### config.mk
export PLATFORM = ihp-sg13g2
export DESIGN_NAME = phy_mem_arbiter
export DESIGN_NICKNAME = d
export VERILOG_FILES = /design/src/rtl/phy_pkg.sv /design/src/rtl/rr_burst_picker.sv /design/src/rtl/phy_mem_arbiter.sv
export SDC_FILE = /design/constraint.sdc
export NUM_CORES = 1
export LEC_CHECK = 0
export ABC_CLOCK_PERIOD_IN_PS = 4000
export BUFFER_PORTS_ARGS = -buffer_cell sg13g2_buf_2
export CAP_MARGIN = 40
export CORE_MARGIN = 20
export CORE_UTILIZATION = 50
export DETAILED_ROUTE_END_ITERATION = 12
export PLACE_DENSITY = 0.94
export RECOVER_POWER = 100
export SLEW_MARGIN = 40
export SYNTH_ARGS = -nofsm -noshare
export SYNTH_HDL_FRONTEND = slang
export SYNTH_HIERARCHICAL = 1
export SYNTH_SLANG_ARGS = --single-unit
### constraint.sdc
create_clock -name clk -period 4 [get_ports clk]
set_input_delay 0.8 -clock clk [delete_from_list [all_inputs] [get_ports clk]]
set_output_delay 0.8 -clock clk [all_outputs]
set_load 0.1 [all_outputs]
### src/rtl/phy_pkg.sv
// Shared defaults and types for the PHY buffer SRAM arbiter.
package phy_pkg;

  localparam int PHY_AW        = 7;
  localparam int PHY_DW        = 12;
  localparam int PHY_MAX_BURST = 8;
  localparam int BCNT_W        = 4;  // holds MAX_BURST values up to 15

  typedef enum logic [1:0] {
    IDLE = 2'd0,
    OWN0 = 2'd1,
    OWN1 = 2'd2
  } arb_state_t;

  typedef struct packed {
    logic              req;
    logic              we;
    logic [PHY_AW-1:0] addr;
    logic [PHY_DW-1:0] wdata;
  } mem_req_t;

endpackage

### src/rtl/rr_burst_picker.sv
// Round-robin owner selection with bounded bursts; grants are combinational
// from the registered owner/beat count and the live request lines.
module rr_burst_picker
  import phy_pkg::*;
#(
  parameter int MAX_BURST = PHY_MAX_BURST
) (
  input  logic clk,
  input  logic rst,
  input  logic req0,
  input  logic req1,
  output logic gnt0,
  output logic gnt1
);

  localparam logic [BCNT_W-1:0] MAX_CNT = BCNT_W'(MAX_BURST);

  arb_state_t        state, state_nxt;
  logic [BCNT_W-1:0] count, count_nxt;
  logic [BCNT_W-1:0] eff;  // ordinal of this cycle's beat within the owner's burst
  logic              last_owner, last_owner_nxt;
  logic              gv, gp, other_req;

  // NOTE: every signal gets a default at the top of the block so no path
  // leaves one unassigned, which would otherwise infer a latch.
  always_comb begin
    gv  = 1'b0;
    gp  = 1'b0;
    eff = BCNT_W'(1);
    case (state)
      OWN0: begin
        if (req0) begin
          gv  = 1'b1;
          eff = count;
        end else if (req1) begin
          gv = 1'b1;
          gp = 1'b1;
        end
      end
      OWN1: begin
        if (req1) begin
          gv  = 1'b1;
          gp  = 1'b1;
          eff = count;
        end else if (req0) begin
          gv = 1'b1;
        end
      end
      default: begin
        gv = req0 | req1;
        gp = (req0 && req1) ? ~last_owner : ~req0;
      end
    endcase

    other_req      = gp ? req0 : req1;
    state_nxt      = IDLE;
    count_nxt      = '0;
    last_owner_nxt = last_owner;
    if (gv) begin
      if (other_req && eff == MAX_CNT) begin
        state_nxt      = gp ? OWN0 : OWN1;
        count_nxt      = BCNT_W'(1);
        last_owner_nxt = gp;
      end else begin
        state_nxt = gp ? OWN1 : OWN0;
        count_nxt = (eff == MAX_CNT) ? MAX_CNT : eff + BCNT_W'(1);
      end
    end
    if (state == OWN0 && state_nxt != OWN0) last_owner_nxt = 1'b0;
    if (state == OWN1 && state_nxt != OWN1) last_owner_nxt = 1'b1;
  end

  // Grants are masked while reset is held so the SRAM is never touched.
  assign gnt0 = gv & ~gp & rst;
  assign gnt1 = gv & gp & rst;

  // NOTE: sequential state uses non-blocking assignments so every register
  // samples the pre-edge values regardless of statement order.
  always_ff @(posedge clk or negedge rst) begin
    if (!rst) begin
      state      <= IDLE;
      count      <= '0;
      last_owner <= 1'b1;
    end else begin
      state      <= state_nxt;
      count      <= count_nxt;
      last_owner <= last_owner_nxt;
    end
  end

endmodule

### src/rtl/phy_mem_arbiter.sv
// Shares the single-port PHY buffer SRAM between the loader and the link side,
// driving the active-low SRAM controls and steering read data back.
module phy_mem_arbiter
  import phy_pkg::*;
#(
  parameter int AW        = PHY_AW,
  parameter int DW        = PHY_DW,
  parameter int MAX_BURST = PHY_MAX_BURST
) (
  input  logic          clk,
  input  logic          rst,
  input  logic          r0_req,
  input  logic          r0_we,
  input  logic [AW-1:0] r0_addr,
  input  logic [DW-1:0] r0_wdata,
  output logic          r0_gnt,
  output logic          r0_rvalid,
  input  logic          r1_req,
  input  logic          r1_we,
  input  logic [AW-1:0] r1_addr,
  input  logic [DW-1:0] r1_wdata,
  output logic          r1_gnt,
  output logic          r1_rvalid,
  output logic [DW-1:0] rdata,
  output logic          csb0,
  output logic          web0,
  output logic [AW-1:0] addr0,
  output logic [DW-1:0] din0,
  input  logic [DW-1:0] dout0
);

  mem_req_t      m0, m1, sel;
  logic          beat;
  logic [AW-1:0] addr_q;
  logic [DW-1:0] din_q;
  logic          rd_pending, rd_port;

  assign m0 = '{req: r0_req, we: r0_we, addr: r0_addr, wdata: r0_wdata};
  assign m1 = '{req: r1_req, we: r1_we, addr: r1_addr, wdata: r1_wdata};

  rr_burst_picker #(.MAX_BURST(MAX_BURST)) u_picker (
    .clk  (clk),
    .rst  (rst),
    .req0 (r0_req),
    .req1 (r1_req),
    .gnt0 (r0_gnt),
    .gnt1 (r1_gnt)
  );

  assign sel  = r1_gnt ? m1 : m0;
  assign beat = (r0_gnt | r1_gnt) & sel.req;

  // Address and write data hold their last values when idle to limit toggling.
  assign csb0  = ~beat;
  assign web0  = ~(beat & sel.we);
  assign addr0 = beat ? sel.addr : addr_q;
  assign din0  = (beat && sel.we) ? sel.wdata : din_q;

  always_ff @(posedge clk or negedge rst) begin
    if (!rst) begin
      addr_q     <= '0;
      din_q      <= '0;
      rd_pending <= 1'b0;
      rd_port    <= 1'b0;
    end else begin
      addr_q     <= addr0;
      din_q      <= din0;
      rd_pending <= beat & ~sel.we;
      rd_port    <= r1_gnt;
    end
  end

  assign r0_rvalid = rd_pending & ~rd_port;
  assign r1_rvalid = rd_pending & rd_port;
  assign rdata     = rd_pending ? dout0 : '0;

endmodule

Word level (Yosys, flattened, before mapping) --
Index checks and enable logic that the tools add are counted.
Storage, ports and cells: bits in registers 28, bits of input ports 56, output and inout port bits 37, word-level logic and storage cells 66
Operators by class: $add $sub $neg 1, equal/unequal tests 5, muxes and demuxes 27, bitwise gates (word level) 18, reductions and logical operators 8
Operators with widths (count):
- $mux W12 | 2
- $mux W21 | 1
- $mux W4 | 5
- $mux W1 | 11
- $and A1 B1 Y1 | 9
- $mux W2 | 4
- $pmux W4 S2 | 1
- $mux W7 | 1
- $not A1 Y1 | 7
- $reduce_bool A3 Y1 | 2
- $logic_and A1 B1 Y1 | 5
- $add A4 B1 Y4 const B | 1
- $eq A4 B4 Y1 const B | 1
- $pmux W1 S2 | 2
- $eq A2 B1 Y1 const B | 1
- $eq A2 B2 Y1 const B | 1
- $ne A2 B1 Y1 const B | 1
- $ne A2 B2 Y1 const B | 1
- $or A1 B1 Y1 | 2
- $reduce_and A2 Y1 | 1

Longest topological paths before layout --
Gate-level depths: netlist of the first run.
depth after elaboration 11, depth in mapped cells 9, gate-level depth less buffers 7

Modules after synthesis --
Netlist of the first run, hierarchy kept.
Modules (own cells, without submodules):
- phy_mem_arbiter | instances 1, cells each 88, area each 2041.2 um^2, sequential area each 1028.8 um^2
- rr_burst_picker | instances 1, cells each 50, area each 752.9 um^2, sequential area each 342.9 um^2

Worst setup path after synthesis of the first run --
No wires, ideal clock.
path type input to output, start input r1_req, end output din0[10], arrival time 2.766 ns, path slack 0.434 ns, stages on the path 8, path through inv_1 nor2_1 nor3_1 and2_1 a21o_1 buf_8 buf_16 mux2_1
Between the ends: cells in the longest elaborated chain, start to end 10, elaborated cells between the ends (all ways) 19, classes of those cells 9 x mux; 8 x bitwise; 2 x reduce/logical
RTL lines:
- from (decl) | RTL line phy_mem_arbiter.sv:18 | input logic r1_req,
- $mux W1 or $logic_and A1 B1 Y1 (tied branches) | RTL line rr_burst_picker.sv:35, rr_burst_picker.sv:41, rr_burst_picker.sv:51
- $mux W1, on equally long branches | RTL line rr_burst_picker.sv:32, rr_burst_picker.sv:51
- $pmux W1 S2 | RTL line rr_burst_picker.sv:30 | case (state)
- $not A1 Y1 | RTL line rr_burst_picker.sv:74 | assign gnt0 = gv & ~gp & rst;
- $and A1 B1 Y1 * (2 in a row) | RTL line rr_burst_picker.sv:74
- net r0_gnt | RTL line phy_mem_arbiter.sv:16 | output logic r0_gnt,
- $or A1 B1 Y1 * | RTL line phy_mem_arbiter.sv:51 | assign beat = (r0_gnt | r1_gnt) & sel.req;
- $and A1 B1 Y1 * | RTL line phy_mem_arbiter.sv:51
- $logic_and A1 B1 Y1 * | RTL line phy_mem_arbiter.sv:57 | assign din0 = (beat && sel.we) ? sel.wdata : din_q;
- $mux W12 * | RTL line phy_mem_arbiter.sv:57
- to (decl) | RTL line phy_mem_arbiter.sv:28 | output logic [DW-1:0] din0,
Mark *: on every way through the listed nets, which the timed path passes. The rest lies on a longest branch.

Final worst setup path of the first run --
start input rst, end output din0[0]
Between the ends: cells in the longest elaborated chain, start to end 5, elaborated cells between the ends (all ways) 7, classes of those cells 2 x mux; 4 x bitwise; 1 x reduce/logical
RTL lines:
- from (decl) | RTL line phy_mem_arbiter.sv:11 | input logic rst,
- $and A1 B1 Y1, on equally long branches | RTL line rr_burst_picker.sv:74, rr_burst_picker.sv:75
- $or A1 B1 Y1 or $mux W21 (tied branches) | RTL line phy_mem_arbiter.sv:51, phy_mem_arbiter.sv:50
- $and A1 B1 Y1 | RTL line phy_mem_arbiter.sv:51
- $logic_and A1 B1 Y1 | RTL line phy_mem_arbiter.sv:57
- $mux W12 * | RTL line phy_mem_arbiter.sv:57
Mark *: on every way between the ends. The rest lies on a longest branch, timed or not.

==> flow_metrics.env, run 1 <==
export IMPL_status="finished, final reports clean"
export IMPL_path_cells="buf_1, nand2_1, a21oi_1, buf_1, nor2b_1, a21o_1, buf_1, mux2_1, buf_1"
export IMPL_drc=0
export IMPL_stdcell_count=239
export IMPL_die_w_um=114.8
export IMPL_synth_common_cells="mux2_1 (39), dfrbpq_1 (28), and2_1 (15)"
export IMPL_antenna_diode_count=0
export IMPL_gp_congestion=0.5072
export IMPL_synth_area_leaders="dfrbpq_1 (49%), mux2_1 (25%), and2_1 (4.9%), buf_16 (1.6%), inv_1 (1.6%)"
export IMPL_crit_slowest_cell="buf_1"
export IMPL_grt_start_max_net_pins=9
export IMPL_grt_overflow_total=0
export IMPL_finClkSkew_ns=0.004390
export IMPL_antenna_found_initial=0
export IMPL_slowest_delay_ns=0.36
export IMPL_tightest_slew_ns=0.4437
export IMPL_cts_hold_buffers=0
export IMPL_critPathMaxFanout=8
export IMPL_rows=19
export IMPL_vias=1350
export IMPL_taps=0
export IMPL_slew_viol_final=0
export IMPL_maxCapViolations=0
export IMPL_setup_violations=0
export IMPL_cts_tree="built"
export IMPL_rsz0062_at_grt="false"
export IMPL_fmax_mhz=290.1
export IMPL_cts_setup_buffers=0
export IMPL_synth_nets=194
export IMPL_dp_hpwl_um=5961
export IMPL_yosys_register_bits=28
export IMPL_dieHeight_um=114.8
export IMPL_synth_top_cell_area_share_pct=49.09
export IMPL_drtPass1Iterations=4
export IMPL_final_area_mm2=0.003598
export IMPL_dpl_cell_count=234
export IMPL_cts_resized=0
export IMPL_cpMostUsedCell="buf_1"
export IMPL_nets=297
export IMPL_cp_arrival_ns=2.65
export IMPL_timing_slew_headroom_pct=82.31
export IMPL_synth_distinct_cells=28
export IMPL_finalSetupTns_ns=0
export IMPL_path_buf_inv=4
export IMPL_hold_violations=0
export IMPL_synthCells=138
export IMPL_cp_required_ns=3.20
export IMPL_max_vdd_ir_drop_mv=2.292
export IMPL_synth_avg_cell_area_um2=20.25
export IMPL_crit_family="buffers and inverters"
export IMPL_dpl_instance_area_mm2=0.003602
export IMPL_fp_coreArea_mm2=0.005343
export IMPL_cts_buffers=5
export IMPL_synth_area_mm2=0.002794
export IMPL_grt_usage_pct=6.955
export IMPL_power_uw=1203
export IMPL_ios=93
export IMPL_yosysTopAreaCell="dfrbpq_1"
export IMPL_synth_ff_type="dfrbpq_1"
export IMPL_drive_above_1_share_pct=25.94
export IMPL_grt_pass1_wl_um=9568
export IMPL_leakage_uw=0.1282
export IMPL_routed_wl_um=6901
export IMPL_synth_seq_area_share_pct=49.09
export IMPL_grt_pass1_vias=1308
export IMPL_antenna_left=0
export IMPL_finalCritPeriodShare_pct=86.17
export IMPL_syn_to_final_growth_pct=28.77
export IMPL_dieArea_mm2=0.01317
export IMPL_synth_warnings=4
export IMPL_worst_setup_path_start_kind="primary input"
export IMPL_clockBufferDepth=2
export IMPL_final_util_pct=67.33
export IMPL_synth_most_common_cell="mux2_1"
export IMPL_start_util_pct=52.29
export IMPL_htreeDepth=2
export IMPL_cts_sinks=28
export IMPL_clk_latency_ns=0.19
export IMPL_cellPowerDensity_mw_per_mm2=334.3
export IMPL_clk_pin_slew_worst_paths_ns=0.04
export IMPL_root_buffer="buf_4"
export IMPL_crit_type="in -> out"
export IMPL_critPathCaptureType="output port"
export IMPL_drv_fanout=0
export IMPL_min_period_ns=3.447
export IMPL_place_port_buffers=92
export IMPL_drt_iter0_drc=79
export IMPL_wl_per_cell_um=28.87
export IMPL_holdCritPathClass="reg -> reg"
export IMPL_routed_via_density=5.649
==> path summary, 6_finish.rpt <==
kind | end | slack (ns) | start | cells after the start
worst max-delay path | din0[0] | 0.55 | rst | 9
worst min-delay path | din_q[10] | 0.32 | din_q[10] | 1
worst max register to register | din_q[7] | 2.09 | u_picker/state[1] | 8
worst min register to register | din_q[10] | 0.32 | din_q[10] | 1
max in group asynchronous | din_q[10] | 2.59 | rst | 3
min in group asynchronous | u_picker/state[0] | 0.91 | rst | 1
==> state kept, by name, indices dropped and copies added (netlist names) <==
signal / flops
u_picker/last_owner: 1
rd_pending: 1
din_q: 12
u_picker/count: 4
u_picker/state: 2
rd_port: 1
addr_q: 7
==> per-layer routing <==
layer | wire length [um] | vias up | track usage, %
Metal5 | 0 | - | 0
Metal4 | 123 | 0 | 0
Metal3 | 2502 | 22 | 8.772
Metal2 | 4275 | 622 | 20.58
Metal1 | - | 706 | -
==> stage by stage <==
stage	setup WS (ns)	hold slack (ns)
after floorplan	0.4341	0.2955
after global placement	0.9157	0.3101
after detailed placement	0.8158	0.3121
after CTS	0.8107	0.3264
after global routing	0.4101	0.3354
final	0.5533	0.3211
==> layout make-up <==
| type | instances | area, um^2 |
|---|---|---|
| Clock buffer | 5 | 72.58 |
| Fill cell | 285 | 1745 |
| Inverter | 8 | 43.55 |
| Multi-Input combinational cell | 96 | 1274 |
| Sequential cell | 28 | 1372 |
| Timing Repair Buffer | 102 | 836.4 |
==> cell usage in the layout (no fill, tap or decap), types with 2 or more instances in the layout <==
cell type,n
buf_4,5
o21ai_1,4
nor2b_2,2
a221oi_1,2
nor2_1,5
dfrbpq_1,28
buf_1,49
nor3_1,3
a21oi_1,4
mux2_1,39
and2_1,15
inv_1,8
nor2b_1,2
a22oi_1,3
buf_2,53
nor4_1,2
nand2_1,5
==> logic make-up (layout without fill, tap and decap cells) <==
logic type	Yosys count	count (layout)	synth area share, %
AOI/OAI and AO/OA	14	14	5.256
buffers and inverters	14	115	5.195
xor gates and xnor gates	2	2	1.039
and+or+nand+nor	41	41	14.09
muxes	39	39	25.33
DFF	28	28	49.09
==> where the power goes <==
group          switching (uW)  internal (uW)
Sequential               27.9            515
Combinational             435            125
Clock                    52.4           46.2
Total                     516            687
Power figures use the tool's default switching activity.
==> run 2: changes to the inputs <==
Settings changed: CORE_UTILIZATION 50 to 51, CTS_BUF_LIST set to sg13g2_buf_4 sg13g2_buf_8, PLACE_DENSITY 0.94 to 0.95.
==> run 2 against run 1 <==
Critical path type unchanged. Power shrank 0.44%. Clock-buffer cell count unchanged. Highest routed layer unchanged. Design area up 0.10%. First-iteration DRC count fell by 7.6%. Core utilization up 4.7 points. Critical endpoint is now addr0[5].
==> flow_metrics.env, run 2 (synthesized netlist as in run 1, its figures left out) <==
export IMPL_cts_resized=0
export IMPL_nets=297
export IMPL_dieArea_mm2=0.01300
export IMPL_grt_overflow_total=0
export IMPL_largest_reg_flops=12
export IMPL_layout_commonest_cell="buf_2"
export IMPL_rows=18
export IMPL_worst_setup_path_start_kind="primary input"
export IMPL_critPathCaptureType="output port"
export IMPL_dpl_instance_area_mm2=0.003600
export IMPL_layout_common_cells="buf_2 (53), buf_1 (49), mux2_1 (39)"
export IMPL_setup_violations=0
export IMPL_final_area_mm2=0.003602
export IMPL_slowest_delay_ns=0.36
export IMPL_critPathMaxFanout=8
export IMPL_antenna_found_initial=0
export IMPL_cts_buffers=5
export IMPL_holdCritPathClass="reg -> reg"
export IMPL_taps=0
export IMPL_clk_latency_ns=0.19
export IMPL_finalSetupTns_ns=0
export IMPL_dpl_cell_count=234
export IMPL_regMostFlops="din_q"
export IMPL_start_util_pct=55.92
export IMPL_leakage_uw=0.1034
export IMPL_cp_required_ns=3.20
export IMPL_antenna_left=0
export IMPL_hold_violations=0
export IMPL_cts_sinks=28
export IMPL_cts_tree="built"
export IMPL_tightest_slew_ns=0.4394
export IMPL_max_vdd_ir_drop_mv=4.106
export IMPL_antenna_diode_count=0
export IMPL_fp_coreArea_mm2=0.004997
export IMPL_stdcell_count=239
export IMPL_clockBufferDepth=2
export IMPL_cts_setup_buffers=0
export IMPL_drv_fanout=0
export IMPL_nFillCells=268
export IMPL_dp_hpwl_um=5836
export IMPL_power_uw=1198
export IMPL_seq_area_mm2=0.001372
export IMPL_cellPowerDensity_mw_per_mm2=332.5
export IMPL_drc=0
export IMPL_clk_pin_slew_worst_paths_ns=0.04
export IMPL_reg_largest_list="din_q (12), addr_q (7), u_picker/count (4)"
export IMPL_drtPass1Iterations=4
export IMPL_status="finished, final reports clean"
export IMPL_rsz0062_at_grt="false"
export IMPL_path_cells="buf_1, buf_1, nand2_1, a21oi_1, buf_1, mux2_1, buf_1, mux2_1, buf_1"
export IMPL_min_period_ns=3.321
export IMPL_htreeDepth=2
export IMPL_cts_hold_buffers=0
export IMPL_finalCritPeriodShare_pct=83.03
export IMPL_drt_iter0_drc=73
export IMPL_place_port_buffers=92
export IMPL_vias=1315
export IMPL_syn_to_final_growth_pct=28.90
export IMPL_grt_pass1_wl_um=9590
export IMPL_die_w_um=114.0
export IMPL_grt_usage_pct=7.064
export IMPL_fmax_mhz=301.1
export IMPL_routed_wl_um=6671
export IMPL_maxCapViolations=0
export IMPL_drive_above_1_share_pct=26.36
export IMPL_crit_type="in -> out"
export IMPL_routed_via_density=5.502
export IMPL_grt_pass1_vias=1325
export IMPL_dieHeight_um=114.0
export IMPL_crit_slowest_cell="buf_1"
export IMPL_gp_congestion=0.5202
export IMPL_timing_slew_headroom_pct=82.47
export IMPL_cp_arrival_ns=2.52
export IMPL_grt_start_max_net_pins=9
export IMPL_wl_per_cell_um=27.91
export IMPL_cpMostUsedCell="buf_1"
export IMPL_finClkSkew_ns=0.003470
export IMPL_root_buffer="buf_4"
export IMPL_ios=93
export IMPL_multiInputGateArea_mm2=0.001277
export IMPL_slew_viol_final=0
## run 2: layout make-up
class / instances / area share, %
clock buffers: 5 / 2.015
inverters: 8 / 1.209
multi-input cells: 96 / 35.47
flip-flops and latches: 28 / 38.09
repair buffers: 102 / 23.22
## run 2: worst paths after layout
kind	startpoint	endpoint	slack, ns	cells past startpoint
setup / recovery	rst	addr0[5]	0.68	9
hold / removal	addr_q[6]	addr_q[6]	0.32	1
setup reg to reg	u_picker/state[1]	din_q[3]	2.38	7
hold reg to reg	addr_q[6]	addr_q[6]	0.32	1
max in group asynchronous	rst	din_q[3]	2.67	3
min in group asynchronous	rst	rd_port	0.87	1
## run 2: metrics by stage
step / hold slack [ns] / worst slack (ns) / util, %
floorplan: 0.2955 / 0.4341 / -
global placement: 0.3093 / 0.9189 / 72.04
detailed placement: 0.3113 / 0.8356 / 72.04
CTS: 0.3252 / 0.8443 / 73.49
global route: 0.3305 / 0.5537 / 72.08
finish: 0.3193 / 0.6788 / 72.08
## run 2: per-layer routing
| layer | up-vias | share of wire [%] | track usage (%) | wire, um |
|---|---|---|---|---|
| Metal1 | 707 | - | - | - |
| Metal4 | 0 | 2.2 | 0 | 149 |
| Metal5 | - | 0 | 0 | 0 |
| Metal2 | 581 | 61 | 20.69 | 4093 |
| Metal3 | 27 | 36 | 9.086 | 2428 |
## run 2: power breakdown
group	total, uW	switching [uW]	internal (uW)
Combinational	555	430	125
Clock	98.9	52.6	46.2
Sequential	544	28.2	515
## run 2: critical path, delay by kind of cell
kind,cells,cell delay (ns)
AO/OA/AOI/OAI,1,0.16
multiplexers,2,0.40
buffers and inverters,5,1.08
AND/OR/NAND/NOR,1,0.09
==> run 3: changes to the inputs <==
Settings changed: ABC_CLOCK_PERIOD_IN_PS 4000 to 2800, CORE_UTILIZATION 51 to 43, PLACE_DENSITY 0.95 to 0.86.
Clock period 4 ns to 2.8 ns, I/O delays scaled along.
==> run 3 against run 2 <==
First-iteration DRC count decreased by 11%. Wire length up 9.4%. Combinational power increased by 51%. Clock-buffer cell count stayed put. Clock power grew 44%. Largest cell class unchanged. Clock skew shrank 0.00080 ns. Non-clock buffer count is the same. Core utilization down 12 points. Critical path depth fell by 1. Critical endpoint is now din0[7]. Cell count unchanged. Critical path type unchanged.
==> flow_metrics.env, run 3 (synthesized netlist as in run 1, its figures left out) <==
export IMPL_htreeDepth=2
export IMPL_syn_to_final_growth_pct=30.39
export IMPL_clockBufferDepth=2
export IMPL_ios=93
export IMPL_stdcell_count=239
export IMPL_dp_hpwl_um=6205
export IMPL_clk_latency_ns=0.19
export IMPL_critPathCaptureType="output port"
export IMPL_multiInputGateArea_mm2=0.001290
export IMPL_routed_top_layer="Metal4"
export IMPL_routed_via_density=5.703
export IMPL_drv_fanout=0
export IMPL_routed_wl_metal4_um=191
export IMPL_min_period_ns=2.531
export IMPL_setup_violations=0
export IMPL_clk_pin_slew_worst_paths_ns=0.05
export IMPL_nFillCells=327
export IMPL_routed_wl_um=7301
export IMPL_largest_reg_flops=12
export IMPL_antenna_left=0
export IMPL_layout_commonest_cell="buf_2"
export IMPL_dpl_instance_area_mm2=0.004338
export IMPL_drive_above_1_share_pct=33.89
export IMPL_fp_coreArea_mm2=0.006060
export IMPL_finalCritPeriodShare_pct=90.38
export IMPL_cts_buffers=5
export IMPL_critPathMaxFanout=8
export IMPL_wl_per_cell_um=30.55
export IMPL_root_buffer="buf_4"
export IMPL_leakage_uw=0.1728
export IMPL_die_w_um=120.6
export IMPL_cts_setup_buffers=0
export IMPL_finalSetupTns_ns=0
export IMPL_worst_setup_path_start_kind="primary input"
export IMPL_antenna_found_initial=0
export IMPL_r2r_slack_ns=1.16
export IMPL_tightest_slew_ns=0.4542
export IMPL_grt_overflow_total=0
export IMPL_cts_hold_buffers=0
export IMPL_rsz0062_at_grt="false"
export IMPL_cellPowerDensity_mw_per_mm2=482.9
export IMPL_final_area_mm2=0.003643
export IMPL_place_port_buffers=92
export IMPL_hold_slack_ns=0.3247
export IMPL_finClkSkew_ns=0.002674
export IMPL_dpl_cell_count=234
export IMPL_cts_resized=0
export IMPL_holdCritPathClass="reg -> reg"
export IMPL_timing_slew_headroom_pct=81.89
export IMPL_nets=297
export IMPL_taps=0
export IMPL_grt_pass1_vias=1372
export IMPL_slew_viol_final=0
export IMPL_grt_start_max_net_pins=9
export IMPL_crit_type="in -> out"
export IMPL_drtPass1Iterations=4
export IMPL_antenna_diode_count=0
export IMPL_wl_metal2_um=4311
export IMPL_layout_common_cells="buf_2 (69), mux2_1 (39), buf_1 (33)"
export IMPL_cp_required_ns=2.24
export IMPL_metal3_length_um=2799
export IMPL_regMostFlops="din_q"
export IMPL_cts_sinks=28
export IMPL_seq_area_mm2=0.001372
export IMPL_dieArea_mm2=0.01455
export IMPL_grt_pass1_wl_um=10450
export IMPL_hold_violations=0
export IMPL_status="finished, final reports clean"
export IMPL_fmax_mhz=395.1
export IMPL_start_util_pct=46.11
export IMPL_maxCapViolations=0
export IMPL_drc=0
export IMPL_cts_tree="built"
export IMPL_dieHeight_um=120.6
export IMPL_max_vdd_ir_drop_mv=3.609
export IMPL_rows=20
export IMPL_cp_arrival_ns=1.97
export IMPL_vias=1363
export IMPL_reg_largest_list="din_q (12), addr_q (7), u_picker/count (4)"
export IMPL_drt_iter0_drc=65
export IMPL_grt_usage_pct=6.680
export IMPL_gp_congestion=0.5153
## run 3: per-layer routing
layer,vias up,GRT usage (%)
Metal5,-,0
Metal4,0,0
Metal3,32,8.990
Metal2,620,19.01
Metal1,711,-
## run 3: worst max-delay path, cell delays in order
cell,delay (ns)
buf_1,0.13
nand2_1,0.09
a21oi_2,0.16
and3_1,0.16
a21o_1,0.21
buf_1,0.22
mux2_1,0.22
buf_2,0.21
## run 3: layout make-up
class / instances / share of cell area [%]
clock buffer: 5 / 1.992
sequential: 28 / 37.65
inverter: 8 / 1.195
timing repair buffer: 102 / 23.75
multi-input combinational: 96 / 35.41
## run 3: final timing paths
path                                    from           endpoint  cells after the start
setup / recovery                      r1_req            din0[7]                      8
hold / removal                      din_q[2]           din_q[2]                      1
setup reg to reg           u_picker/state[1]           din_q[7]                      7
hold reg to reg                     din_q[2]           din_q[2]                      1
max in group asynchronous                rst          addr_q[1]                      4
min in group asynchronous                rst  u_picker/count[1]                      1
## run 3: through the flow
| step | worst slack, ns | util [%] | total power (uW) |
|---|---|---|---|
| CTS | 0.3953 | 72.78 | 2228 |
| detailed placement | 0.4083 | 71.59 | 2085 |
| global placement | 0.4736 | 71.59 | 2069 |
| global route | 0.1779 | 60.12 | 1816 |
| floorplan | 0.2146 | - | 1445 |
| finish | 0.2693 | 60.12 | 1759 |
## run 3: where the power goes
part	total [uW]	switching [uW]	internal [uW]
combinational	840	636	203
sequential	777	41.2	736
clock	142	76.1	66.0
